`src/rtl/nav_pkg.sv`:
```
// Shared navigation definitions: position-mux selects, flight modes and sequencer state encodings.
package nav_pkg;

  localparam logic [3:0] POS_RESET  = 4'b0001;
  localparam logic [3:0] POS_NORMAL = 4'b0010;
  localparam logic [3:0] POS_JUMP   = 4'b0100;

  localparam logic [3:0] MODE_HALT    = 4'b0001;
  localparam logic [3:0] MODE_ATTACK  = 4'b0010;
  localparam logic [3:0] MODE_DEFENSE = 4'b0100;
  localparam logic [3:0] MODE_STEALTH = 4'b1000;

  typedef enum logic [2:0] {
    ST_HOME     = 3'b000,
    ST_CRUISE   = 3'b001,
    ST_CHARGE   = 3'b010,
    ST_JUMP     = 3'b011,
    ST_COOLDOWN = 3'b100
  } nav_state_t;

  function automatic logic is_onehot4(input logic [3:0] v);
    return (v != 4'b0000) && ((v & (v - 4'b0001)) == 4'b0000);
  endfunction

endpackage

```
`src/rtl/nav_timer.sv`:
```
// Loadable down-counter shared by the charge and cooldown phases; done flags a zero count.
module nav_timer #(
  parameter int CW = 8
) (
  input  logic          clk,
  input  logic          rst_n,
  input  logic          i_load,
  input  logic [CW-1:0] i_load_val,
  input  logic          i_dec,
  output logic          o_done
);

  logic [CW-1:0] r_count;

  // Load has priority over decrement; the caller never decrements at zero.
  always_ff @(posedge clk or negedge rst_n) begin
    if (!rst_n) begin
      r_count <= '0;
    end else if (i_load) begin
      r_count <= i_load_val;
    end else if (i_dec) begin
      r_count <= r_count - CW'(1);
    end else begin
      r_count <= r_count;
    end
  end

  assign o_done = (r_count == '0);

endmodule

```
`src/rtl/nav_sequencer.sv`:
```
// Jump/flight-mode sequencer: arbitrates jump and mode requests, times charge and cooldown,
// and drives the position-mux select and velocity mode for the downstream datapath.
module nav_sequencer
  import nav_pkg::*;
#(
  parameter int K               = 16,
  parameter int CHARGE_CYCLES   = 8,
  parameter int COOLDOWN_CYCLES = 4,
  parameter int CW              = 8
) (
  input  logic           clk,
  input  logic           rst_n,
  input  logic           cmd_home,
  input  logic           jump_req,
  input  logic [3*K-1:0] jump_target,
  output logic           jump_ack,
  input  logic           mode_req,
  input  logic [3:0]     mode_in,
  output logic           mode_ack,
  output logic           req_err,
  output logic [3:0]     pos_mode,
  output logic [3:0]     mode,
  output logic [3*K-1:0] jump_position,
  output logic           busy,
  output logic [2:0]     state_o
);

  localparam logic [CW-1:0] CHARGE_LOAD   = CW'(CHARGE_CYCLES - 1);
  localparam logic [CW-1:0] COOLDOWN_LOAD = CW'(COOLDOWN_CYCLES - 1);

  nav_state_t     r_state;
  logic [3:0]     r_pos_mode;
  logic [3:0]     r_mode;
  logic [3:0]     r_saved_mode;
  logic [3*K-1:0] r_jump_pos;
  logic           r_jump_ack;
  logic           r_mode_ack;
  logic           r_req_err;
  logic           r_busy;

  logic           w_load;
  logic [CW-1:0]  w_load_val;
  logic           w_dec;
  logic           w_done;

  nav_timer #(.CW(CW)) u_timer (
    .clk       (clk),
    .rst_n     (rst_n),
    .i_load    (w_load),
    .i_load_val(w_load_val),
    .i_dec     (w_dec),
    .o_done    (w_done)
  );

  // Timer control mirrors the transitions taken by the state register below.
  always_comb begin
    w_load     = 1'b0;
    w_load_val = '0;
    w_dec      = 1'b0;
    case (r_state)
      ST_CRUISE: begin
        if (!cmd_home && jump_req) begin
          w_load     = 1'b1;
          w_load_val = CHARGE_LOAD;
        end else begin
          w_load = 1'b0;
        end
      end
      ST_CHARGE: begin
        w_dec = !w_done;
      end
      ST_JUMP: begin
        w_load     = 1'b1;
        w_load_val = COOLDOWN_LOAD;
      end
      ST_COOLDOWN: begin
        if (cmd_home) begin
          w_load = 1'b1;
        end else begin
          w_dec = !w_done;
        end
      end
      default: begin
        w_load = 1'b0;
      end
    endcase
  end

  // Sequencer state and every registered output.
  always_ff @(posedge clk or negedge rst_n) begin
    if (!rst_n) begin
      r_state      <= ST_HOME;
      r_pos_mode   <= POS_RESET;
      r_mode       <= MODE_HALT;
      r_saved_mode <= MODE_HALT;
      r_jump_pos   <= '0;
      r_jump_ack   <= 1'b0;
      r_mode_ack   <= 1'b0;
      r_req_err    <= 1'b0;
      r_busy       <= 1'b0;
    end else begin
      r_jump_ack <= 1'b0;
      r_mode_ack <= 1'b0;
      r_req_err  <= 1'b0;
      case (r_state)
        ST_HOME: begin
          r_state    <= ST_CRUISE;
          r_pos_mode <= POS_NORMAL;
          r_busy     <= 1'b0;
          if (mode_req && is_onehot4(mode_in)) begin
            r_mode     <= mode_in;
            r_mode_ack <= 1'b1;
          end
          r_req_err <= jump_req || (mode_req && !is_onehot4(mode_in));
        end
        ST_CRUISE: begin
          if (cmd_home) begin
            r_state    <= ST_HOME;
            r_pos_mode <= POS_RESET;
            r_req_err  <= jump_req || mode_req;
          end else begin
            if (mode_req && is_onehot4(mode_in)) begin
              r_mode     <= mode_in;
              r_mode_ack <= 1'b1;
            end
            r_req_err <= mode_req && !is_onehot4(mode_in);
            // A simultaneous mode change and jump are both accepted on this edge.
            if (jump_req) begin
              r_jump_pos <= jump_target;
              r_jump_ack <= 1'b1;
              r_state    <= ST_CHARGE;
              r_busy     <= 1'b1;
            end
          end
        end
        ST_CHARGE: begin
          r_req_err <= jump_req || mode_req;
          if (w_done) begin
            r_state    <= ST_JUMP;
            r_pos_mode <= POS_JUMP;
          end
        end
        ST_JUMP: begin
          r_req_err    <= jump_req || mode_req;
          r_state      <= ST_COOLDOWN;
          r_pos_mode   <= POS_NORMAL;
          r_saved_mode <= r_mode;
          r_mode       <= MODE_HALT;
        end
        ST_COOLDOWN: begin
          r_req_err <= jump_req || mode_req;
          if (cmd_home) begin
            r_state    <= ST_HOME;
            r_pos_mode <= POS_RESET;
            r_mode     <= r_saved_mode;
            r_busy     <= 1'b0;
          end else if (w_done) begin
            r_state <= ST_CRUISE;
            r_mode  <= r_saved_mode;
            r_busy  <= 1'b0;
          end
        end
        default: begin
          r_state    <= ST_HOME;
          r_pos_mode <= POS_RESET;
          r_busy     <= 1'b0;
        end
      endcase
    end
  end

  assign jump_ack      = r_jump_ack;
  assign mode_ack      = r_mode_ack;
  assign req_err       = r_req_err;
  assign pos_mode      = r_pos_mode;
  assign mode          = r_mode;
  assign jump_position = r_jump_pos;
  assign busy          = r_busy;
  assign state_o       = r_state;

endmodule

```
`config.mk`:
```
export PLATFORM = ihp-sg13g2
export DESIGN_NAME = nav_sequencer
export DESIGN_NICKNAME = d
export VERILOG_FILES = /design/src/rtl/nav_pkg.sv /design/src/rtl/nav_timer.sv /design/src/rtl/nav_sequencer.sv
export SDC_FILE = /design/constraint.sdc
export NUM_CORES = 1
export LEC_CHECK = 0
export BUFFER_PORTS_ARGS = -buffer_cell sg13g2_buf_2
export CORE_UTILIZATION = 28
export DETAILED_ROUTE_END_ITERATION = 7
export SLEW_MARGIN = 20
export SYNTH_ARGS = -nofsm -noshare
export SYNTH_HDL_FRONTEND = slang
export SYNTH_SLANG_ARGS = --single-unit
```
`constraint.sdc`:
```
create_clock -name clk -period 1.1 [get_ports clk]
set_input_delay 0.11 -clock clk [delete_from_list [all_inputs] [get_ports clk]]
set_output_delay 0.11 -clock clk [all_outputs]
set_load 0.1 [all_outputs]
```
# Word level (Yosys, flattened, before mapping)

Index checks and enable logic that the tools add are counted.

Flip-flop bits (word level): 75
Latch bits: 0
RAM bits: 0
Memory bits (read-only): 0
Input port bits: 57
Output and inout bits: 63
Logic and storage cells: 85
Memories: 0

Add/subtract/negate cells: 2
Multiply operators: 0
Div/mod/pow operators: 0
$lt $le $gt $ge: 0
Eq/ne operators: 10
Shift operators: 0
Multiplexer cells: 36
Bitwise gates (word level): 3
Reduce and logical (&&, ||, !) cells: 24

Operator list:

| operator                                                           | count |
|---|---|
| 4-bit two-way mux                                                  | 6 |
| 3-bit two-way mux                                                  | 6 |
| 8-bit two-way mux                                                  | 2 |
| 4-bit case mux with 4 select lines                                 | 1 |
| 3-bit case mux with 5 select lines                                 | 1 |
| 1-bit two-way mux                                                  | 13 |
| 4-bit case mux with 3 select lines                                 | 1 |
| 1-bit case mux with 3 select lines                                 | 3 |
| 3-bit AND reduction                                                | 3 |
| 8-bit zero test                                                    | 1 |
| 4-bit nonzero test                                                 | 2 |
| 8-bit by 1-bit subtractor with 8-bit output, second input constant | 1 |
| 3-bit by 2-bit == test with 1-bit output, second input constant    | 2 |
| 2-bit != test, second input constant                               | 3 |
| 3-bit != test, second input constant                               | 2 |
| 3-bit case mux with 2 select lines                                 | 1 |
| 2-bit OR reduction                                                 | 3 |
| 4-bit AND                                                          | 1 |
| 1-bit logical AND                                                  | 4 |
| 4-bit zero test                                                    | 1 |
| 1-bit case mux with 2 select lines                                 | 2 |
| 4-bit AND reduction                                                | 1 |
| 4-bit by 1-bit subtractor with 4-bit output, second input constant | 1 |
| 3-bit by 1-bit == test with 1-bit output, second input constant    | 1 |
| 9 further kinds                                                    | 13 |

# Logic depth before layout (Yosys ltp)

Gate-level depths: netlist (run 1).

Depth after elaboration: 8
Depth in mapped cells: 7
Gate-level depth less buffers: 5

# Cells and area by module

From an unflattened synthesis (run 1), not the netlist that was laid out.

Cells, all modules: 270
Area, all modules: 5,980.2 µm²

By module, submodules not included:

| module        | times used | cells each | area each (µm²) |
|---|---|---|---|
| nav_sequencer | 1          | 224        | 5,207.3 |
| nav_timer     | 1          | 46         | 772.9 |

# Least setup slack after synthesis (run 1)

OpenSTA, ideal clock, no wires.

Path kind: flip-flop to flip-flop
From: register r_state[0] (netlist: state_o[0])
To: register r_mode[1] (netlist: mode[1])
Library setup time: 0.126 ns
Arrival time: 1.334 ns
Path slack: -0.360 ns
Cell stages (with the launch flop): 6
Path buffers: 0
Path through: dfrbpq_1 nor2b_2 a21o_1 nand3_1 o21ai_1 mux2_1

Word-level cells in the longest chain between the ends: 3
Elaborated cells on any way between the ends: 9

Ends and longest elaborated chain:

| what                                                   | RTL line             | source |
|---|---|---|
| start, declared                                        | nav_sequencer.sv:31  | `nav_state_t r_state;` |
| start signal, assigned                                 | nav_sequencer.sv:92  | `r_state <= ST_HOME;` |
| start signal, assigned                                 | nav_sequencer.sv:107 | `r_state <= ST_CRUISE;` |
| start signal, assigned                                 | nav_sequencer.sv:118 | `r_state <= ST_HOME;` |
| 3-bit == test (tied with other cells)                  | nav_sequencer.sv:105 | `case (r_state)` |
| 3-bit != test (no source line) (tied with other cells) | -                    |  |
| 3-bit AND reduction (no source line)                   | -                    |  |
| end signal, assigned                                   | nav_sequencer.sv:111 | `r_mode <= mode_in;` |
| end signal, assigned                                   | nav_sequencer.sv:123 | `r_mode <= mode_in;` |
| end signal, assigned                                   | nav_sequencer.sv:155 | `r_mode <= r_saved_mode;` |
| end, declared                                          | nav_sequencer.sv:33  | `logic [3:0] r_mode;` |

Several ways; a longest one is shown, not always the timed one.
A chain may end at the register's enable or synchronous reset.

# Final worst setup path (run 1)

From: register u_timer.r_count[7]
To: register r_pos_mode[0] (netlist: pos_mode[0])

Word-level cells in the longest chain between the ends: 3

Ends and longest elaborated chain:

| what                                 | RTL line             | source |
|---|---|---|
| start, declared                      | nav_timer.sv:13      | `logic [CW-1:0] r_count;` |
| start signal, assigned               | nav_timer.sv:20      | `r_count <= i_load_val;` |
| start signal, assigned               | nav_timer.sv:22      | `r_count <= r_count - CW'(1);` |
| start signal, assigned               | nav_timer.sv:24      | `r_count <= r_count;` |
| 8-bit zero test                      | nav_timer.sv:28      | `assign o_done = (r_count == '0);` |
| 2-bit != test (no source line)       | -                    |  |
| 2-bit AND reduction (no source line) | -                    |  |
| end signal, assigned                 | nav_sequencer.sv:93  | `r_pos_mode <= POS_RESET;` |
| end signal, assigned                 | nav_sequencer.sv:108 | `r_pos_mode <= POS_NORMAL;` |
| end signal, assigned                 | nav_sequencer.sv:119 | `r_pos_mode <= POS_RESET;` |
| end, declared                        | nav_sequencer.sv:32  | `logic [3:0] r_pos_mode;` |

Every way passes these cells.

==> impl_metrics.toml, run 1 <==
[cts]
clock_latency_ns = 0.29
cts-root-buf = "buf_8"
cts_tree = "done"
cts_num_sinks = 74
cts_buffers = 17
clk_path_buf_depth = 2
clk_pin_slew_ns = 0.03
cts_max_level = 4

[power]
p_per_area_mw_per_mm2 = 792
leakagePower_nw = 823
vdd_ir_drop_max_uv = 17600

[timing]
clock.fmax_ghz = 0.874
fin_tns_setup_ns = -0.390
hold_viol_final = 0
postLayoutSetupSlackWorst_ns = -0.0446
max_slew_margin = 0.909
period_share = 1.04
rsz0062_at_grt = "yes"
drv_fanout = 1
fin_crit_ns = 1.14
finalMaxSlewViolations = 0
setup_violations = 13
worst_pin_slew_ns = 0.228
clock_skew_ns = 0.00388

[global_route]
antenna_found_initial = 0
grt_pass1_wl_um = 21000
grtUsageTotal = 0.0567
grt_pass1_vias = 2962
overflow = 0
grt_max_degree = 17

[cells_and_area]
syn_to_final_growth_pct = 50.1
drive_gt1_frac = 0.342
diodes = 0
nets = 549
utilization = 0.427
design_area_sq_mm = 0.00889
finalNonFillerCells = 503

[detailed_routing]
antenna_left = 0
drc = 0
drtPass1Iterations = 4
wl_per_cell_um = 27.3
routed-via-count = 2790
drt_wl_total_um = 13700
vias_per_cell = 5.55
drt_iter0_markers = 128

[placed_design]
place_worst_setup_slack_ns = -0.0641
dp_hpwl_um = 10400
place_area_sq_mm = 0.00749
place_inst = 440
portBuffers = 118
place_congestion = 0.542

[logic_synthesis]
synth-seq-area-share = 0.612
synth.distinct_cells = 30
netlist_instances = 272
ys_warn_count = 1
avgSynthCellArea_sq_um = 21.8
syn-num-nets = 329
netlist_area_sq_mm = 0.00592
ys_ff_latch = 74

[setup_path]
cp_max_fo = 3
path_class = "reg2reg"
worstSetupEndpointType = "flip-flop"
cp.required_ns = 1.25
critPathArrivalTime_ns = 1.30
startpoint_type = "flip-flop"

[floorplan]
n_tap_cell = 0
initial_core_util = 0.285
die_w_um = 180
io_pins = 120
core_area_sq_mm = 0.0208
num_rows = 38
die_area_sq_mm = 0.0326
fp.dieH_um = 180

[status]
violations = "max-fanout violations, negative setup slack"
status = "finished with violations"

[worst_hold_path]
min_path_type = "in2reg"

[run]
drv_cap = 0
==> state kept, by name, summed over array words and instances, names as in the netlist <==
signal / cells
jump_ack: 1
jump_position: 48
req_err: 1
r_saved_mode: 4
busy: 1
state_o: 3
pos_mode: 3
u_timer.r_count: 8
mode_ack: 1
mode: 4
==> critical path: stages, from the launching register on <==
cell	delay, ns
dfrbpq_1	0.17
or4_2	0.27
buf_1	0.09
buf_8	0.08
or2_2	0.16
a21oi_2	0.08
a21oi_1	0.05
o21ai_1	0.11
==> per-stage QoR <==
| step | hold WS [ns] | total power [mW] |
|---|---|---|
| detailed placement | 0.304 | 3.82 |
| CTS | 0.000745 | 7.09 |
| floorplan | 0.194 | 3.68 |
| global placement | 0.303 | 3.81 |
| global route | 0.000531 | 7.24 |
| finish | 0.0131 | 7.04 |
==> per-layer routing <==
layer	part of all wire	wire length [um]	GRT usage
Metal5	0	0	0
Metal4	0.0073	100	0.000412
Metal2	0.55	7510	0.139
Metal3	0.45	6140	0.0924
==> repair_timing <==
action,4_1_cts,5_1_grt
pin swaps,6,7
cloned,0,0
setup buffers,4,2
endpoints found under the hold margin,18,9
gates resized for setup,1,15
endpoints found under the setup margin,7,31
hold buffers,18,9
==> where the power goes <==
| part | internal [mW] | switching [mW] |
|---|---|---|
| Clock | 2.26 | 0.935 |
| Combinational | 0.130 | 0.107 |
| Sequential | 3.61 | 0.00112 |
==> final timing paths <==
check,end,slack [ns],cells past startpoint,startpoint
max in group asynchronous,jump_position[47],0.74,2,rst_n
hold / removal,jump_position[41],0.01,2,jump_target[41]
setup / recovery,pos_mode[0],-0.04,7,u_timer.r_count[7]
setup reg to reg,pos_mode[0],-0.04,7,u_timer.r_count[7]
min in group asynchronous,r_saved_mode[0],0.17,2,rst_n
hold reg to reg,jump_position[42],0.31,1,jump_position[42]
==> cells in the final DEF, fill, tap and decap left out, types with 4 or more instances in the layout <==
cell type / Yosys / routed
mux2_1: 56 / 56
dlygate4sd3_1: 0 / 27
nand2b_1: 5 / 5
o21ai_1: 20 / 20
buf_4: 0 / 4
nor2b_1: 5 / 4
nor4_1: 5 / 4
nor2_2: 1 / 5
buf_8: 0 / 9
dfrbpq_1: 74 / 71
nor2_1: 13 / 9
nor3_1: 11 / 10
a21oi_1: 14 / 11
buf_16: 0 / 16
inv_1: 19 / 25
buf_1: 5 / 56
nand2_1: 4 / 4
a221oi_1: 4 / 4
buf_2: 7 / 125
nand3_1: 6 / 6
==> cell usage after synthesis <==
master | number | area (sq um)
nor2_1 | 13 | 94.3
nand2_1 | 4 | 29.0
nor4_1 | 5 | 54.4
buf_2 | 7 | 63.5
nor3_2 | 1 | 16.3
nand2b_1 | 5 | 45.4
nor2b_2 | 1 | 12.7
tielo | 1 | 7.26
or4_2 | 1 | 16.3
dfrbpq_1 | 74 | 3630
or2_2 | 1 | 10.9
or2_1 | 3 | 27.2
and3_1 | 1 | 12.7
nor3_1 | 11 | 99.8
or3_1 | 1 | 12.7
nand3_1 | 6 | 54.4
a221oi_1 | 4 | 58.1
and2_1 | 2 | 18.1
buf_1 | 5 | 36.3
nor2_2 | 1 | 10.9
a21o_1 | 3 | 38.1
xnor2_1 | 3 | 43.5
nor2b_1 | 5 | 45.4
a21oi_1 | 14 | 127
inv_1 | 19 | 103
or4_1 | 2 | 29.0
nand3b_1 | 1 | 12.7
o21ai_1 | 20 | 181
a22oi_1 | 2 | 21.7
mux2_1 | 56 | 1020
==> cells by family after synthesis <==
family / after synthesis / synth area share
buffers and inverters: 31 / 0.0343
and+or+nand+nor: 64 / 0.102
other: 1 / 0.00123
xor gates and xnor gates: 3 / 0.00735
muxes: 56 / 0.172
AOI/OAI and AO/OA: 43 / 0.0720
DFF: 74 / 0.612
==> area by class of cell <==
cell class | count | area (sq um)
Clock inverter | 6 | 32.7
Fill cell | 1216 | 11900
Inverter | 19 | 103
Sequential cell | 74 | 3630
Timing Repair Buffer | 213 | 2180
Clock buffer | 24 | 800
Tie cell | 1 | 7.26
Multi-Input combinational cell | 166 | 2140
Note: power is estimated with default switching activity, not from simulation.
==> inputs of run 2 (changes only) <==
--- a/config.mk
+++ b/config.mk
@@ -6,6 +6,7 @@
 export NUM_CORES = 1
 export LEC_CHECK = 0
 export BUFFER_PORTS_ARGS = -buffer_cell sg13g2_buf_2
+export CORE_MARGIN = 25
 export CORE_UTILIZATION = 28
 export DETAILED_ROUTE_END_ITERATION = 7
 export SLEW_MARGIN = 20
==> impl_metrics.toml, run 2 (synthesized netlist as in run 1, its figures left out) <==
[status]
status = "finished with violations"
violations = "max-fanout violations, negative setup slack"

[cts]
clk_path_buf_depth = 2
clk_pin_slew_ns = 0.03
cts_max_level = 4
cts_tree = "done"
cts-root-buf = "buf_8"
clock_latency_ns = 0.29
cts_num_sinks = 74
cts_buffers = 17

[detailed_routing]
metal2_length_um = 7730
antenna_left = 0
wl_per_cell_um = 28.1
wl_metal4_um = 135
drtPass1Iterations = 4
drt_iter0_markers = 138
drc = 0
vias_per_cell = 5.51
drt_wl_total_um = 14500
metal3_length_um = 6620
routed-via-count = 2838

[floorplan]
die_area_sq_mm = 0.0382
die_w_um = 195
io_pins = 120
initial_core_util = 0.285
core_area_sq_mm = 0.0208
fp.dieH_um = 195
n_tap_cell = 0
num_rows = 38

[timing]
max_slew_margin = 0.901
period_share = 1.06
setup_violations = 4
clock.fmax_ghz = 0.859
rsz0062_at_grt = "yes"
postLayoutSetupSlackWorst_ns = -0.0642
fin_crit_ns = 1.16
hold_viol_final = 0
finalMaxSlewViolations = 0
clock_skew_ns = 0.00262
drv_fanout = 1
worst_pin_slew_ns = 0.248
hold_ws_ns = 0.0144

[cells_and_area]
diodes = 0
drive_gt1_frac = 0.332
layout_common_cells = "buf_2 (132), dfrbpq_1 (71), buf_1 (57)"
multi_input_area_sq_mm = 0.00213
largest_register_ffs = 48
final_common_cell = "buf_2"
regArea_sq_mm = 0.00363
fillers = 1222
design_area_sq_mm = 0.00898
syn_to_final_growth_pct = 51.5
nets = 559

[setup_path]
cp.required_ns = 1.28
critPathArrivalTime_ns = 1.34
path_class = "reg2reg"
slowest_delay_ns = 0.27
crit_chain = "or4_2 -> o21ai_1 -> nand3_1 -> o21ai_1 -> buf_2 -> mux2_1"
crit_top_cell = "o21ai_1"
cp_slowest_cell = "or4_2"
worstSetupEndpointType = "flip-flop"
startpoint_type = "flip-flop"
cp_max_fo = 4

[global_route]
grt_max_degree = 17
grt_pass1_vias = 2996
grt_pass1_wl_um = 21500
grtUsageTotal = 0.0499
antenna_found_initial = 0
overflow = 0

[power]
power.switching_mw = 1.04
p_sw_frac = 0.147
vdd_ir_drop_max_uv = 8370
p_per_area_mw_per_mm2 = 788
pwr-share-clk = 0.454
seq_power_share = 0.510
power_frac_comb = 0.036
internal_power_mw = 6.03
leakagePower_nw = 817
total_power_mw = 7.08

[placed_design]
place_area_sq_mm = 0.00739
dp_hpwl_um = 11100
portBuffers = 118
place_congestion = 0.561

[worst_hold_path]
min_path_type = "in2reg"

[run]
drv_cap = 0
run 2: cell types whose count changed in the layout (fill, tap and decap cells not counted), moves of 2 or more:
cell	delta
dlygate4sd3_1	+9
buf_2	+7
buf_8	-6
nor2_1	+3
nor2_2	-3
a21oi_1	+2
a21oi_2	-2
run 2: area by class of cell:
class | count | share of cell area
timing repair buffer | 223 | 0.251
clock inverter | 6 | 0.00364
tie | 1 | 0.000809
multi-input combinational | 166 | 0.238
sequential | 74 | 0.404
clock buffer | 26 | 0.0908
inverter | 19 | 0.0115
run 2: critical path: cells and delay by family (launching register included):
family / cells / cell delay [ns]
and+or+nand+nor: 2 / 0.35
DFF: 1 / 0.17
AOI/OAI and AO/OA: 2 / 0.23
muxes: 1 / 0.16
buffers and inverters: 1 / 0.13
run 2: path summary, 6_finish.rpt:
path	slack [ns]	startpoint	to	cells past startpoint
max in group asynchronous	0.63	rst_n	jump_position[26]	3
min in group asynchronous	0.09	rst_n	req_err	1
max	-0.06	u_timer.r_count[7]	mode[1]	6
min	0.01	jump_target[23]	jump_position[23]	2
max reg2reg	-0.06	u_timer.r_count[7]	mode[1]	6
min reg2reg	0.32	jump_position[14]	jump_position[14]	1
run 2: metal layers:
layer	part of all wire	vias up	GRT usage
Metal5	0	-	0
Metal4	0.0093	0	0
Metal3	0.46	34	0.0837
Metal2	0.53	1310	0.119
Metal1	-	1494	-
run 2: stage by stage:
step	setup WS, ns	utilization	setup TNS, ns	instances
after floorplan	-0.159	-	-1.12	272
after global placement	-0.0699	0.355	-0.277	438
after detailed placement	-0.0772	0.355	-0.343	438
after CTS	-0.0505	0.418	-0.247	500
after global routing	-0.102	0.431	-0.663	515
final	-0.0642	0.431	-0.252	515
run 2: repair_timing:
action                                  in CTS  in global routing
hold buffers                                27                  9
setup buffers                                3                  7
endpoints found under the setup margin       9                 40
endpoints found under the hold margin       27                  9
gates resized for setup                      1                 15
gates cloned                                 0                  0
pin swaps                                    6                  9
run 2: power groups by stage:
stage	clock network (mW)	logic [mW]	registers (mW)
finish	3.21	0.251	3.61
global route	3.39	0.269	3.61
CTS	3.29	0.233	3.61
detailed placement	0	0.173	3.64
global placement	0	0.169	3.64
floorplan	0	0.0271	3.66
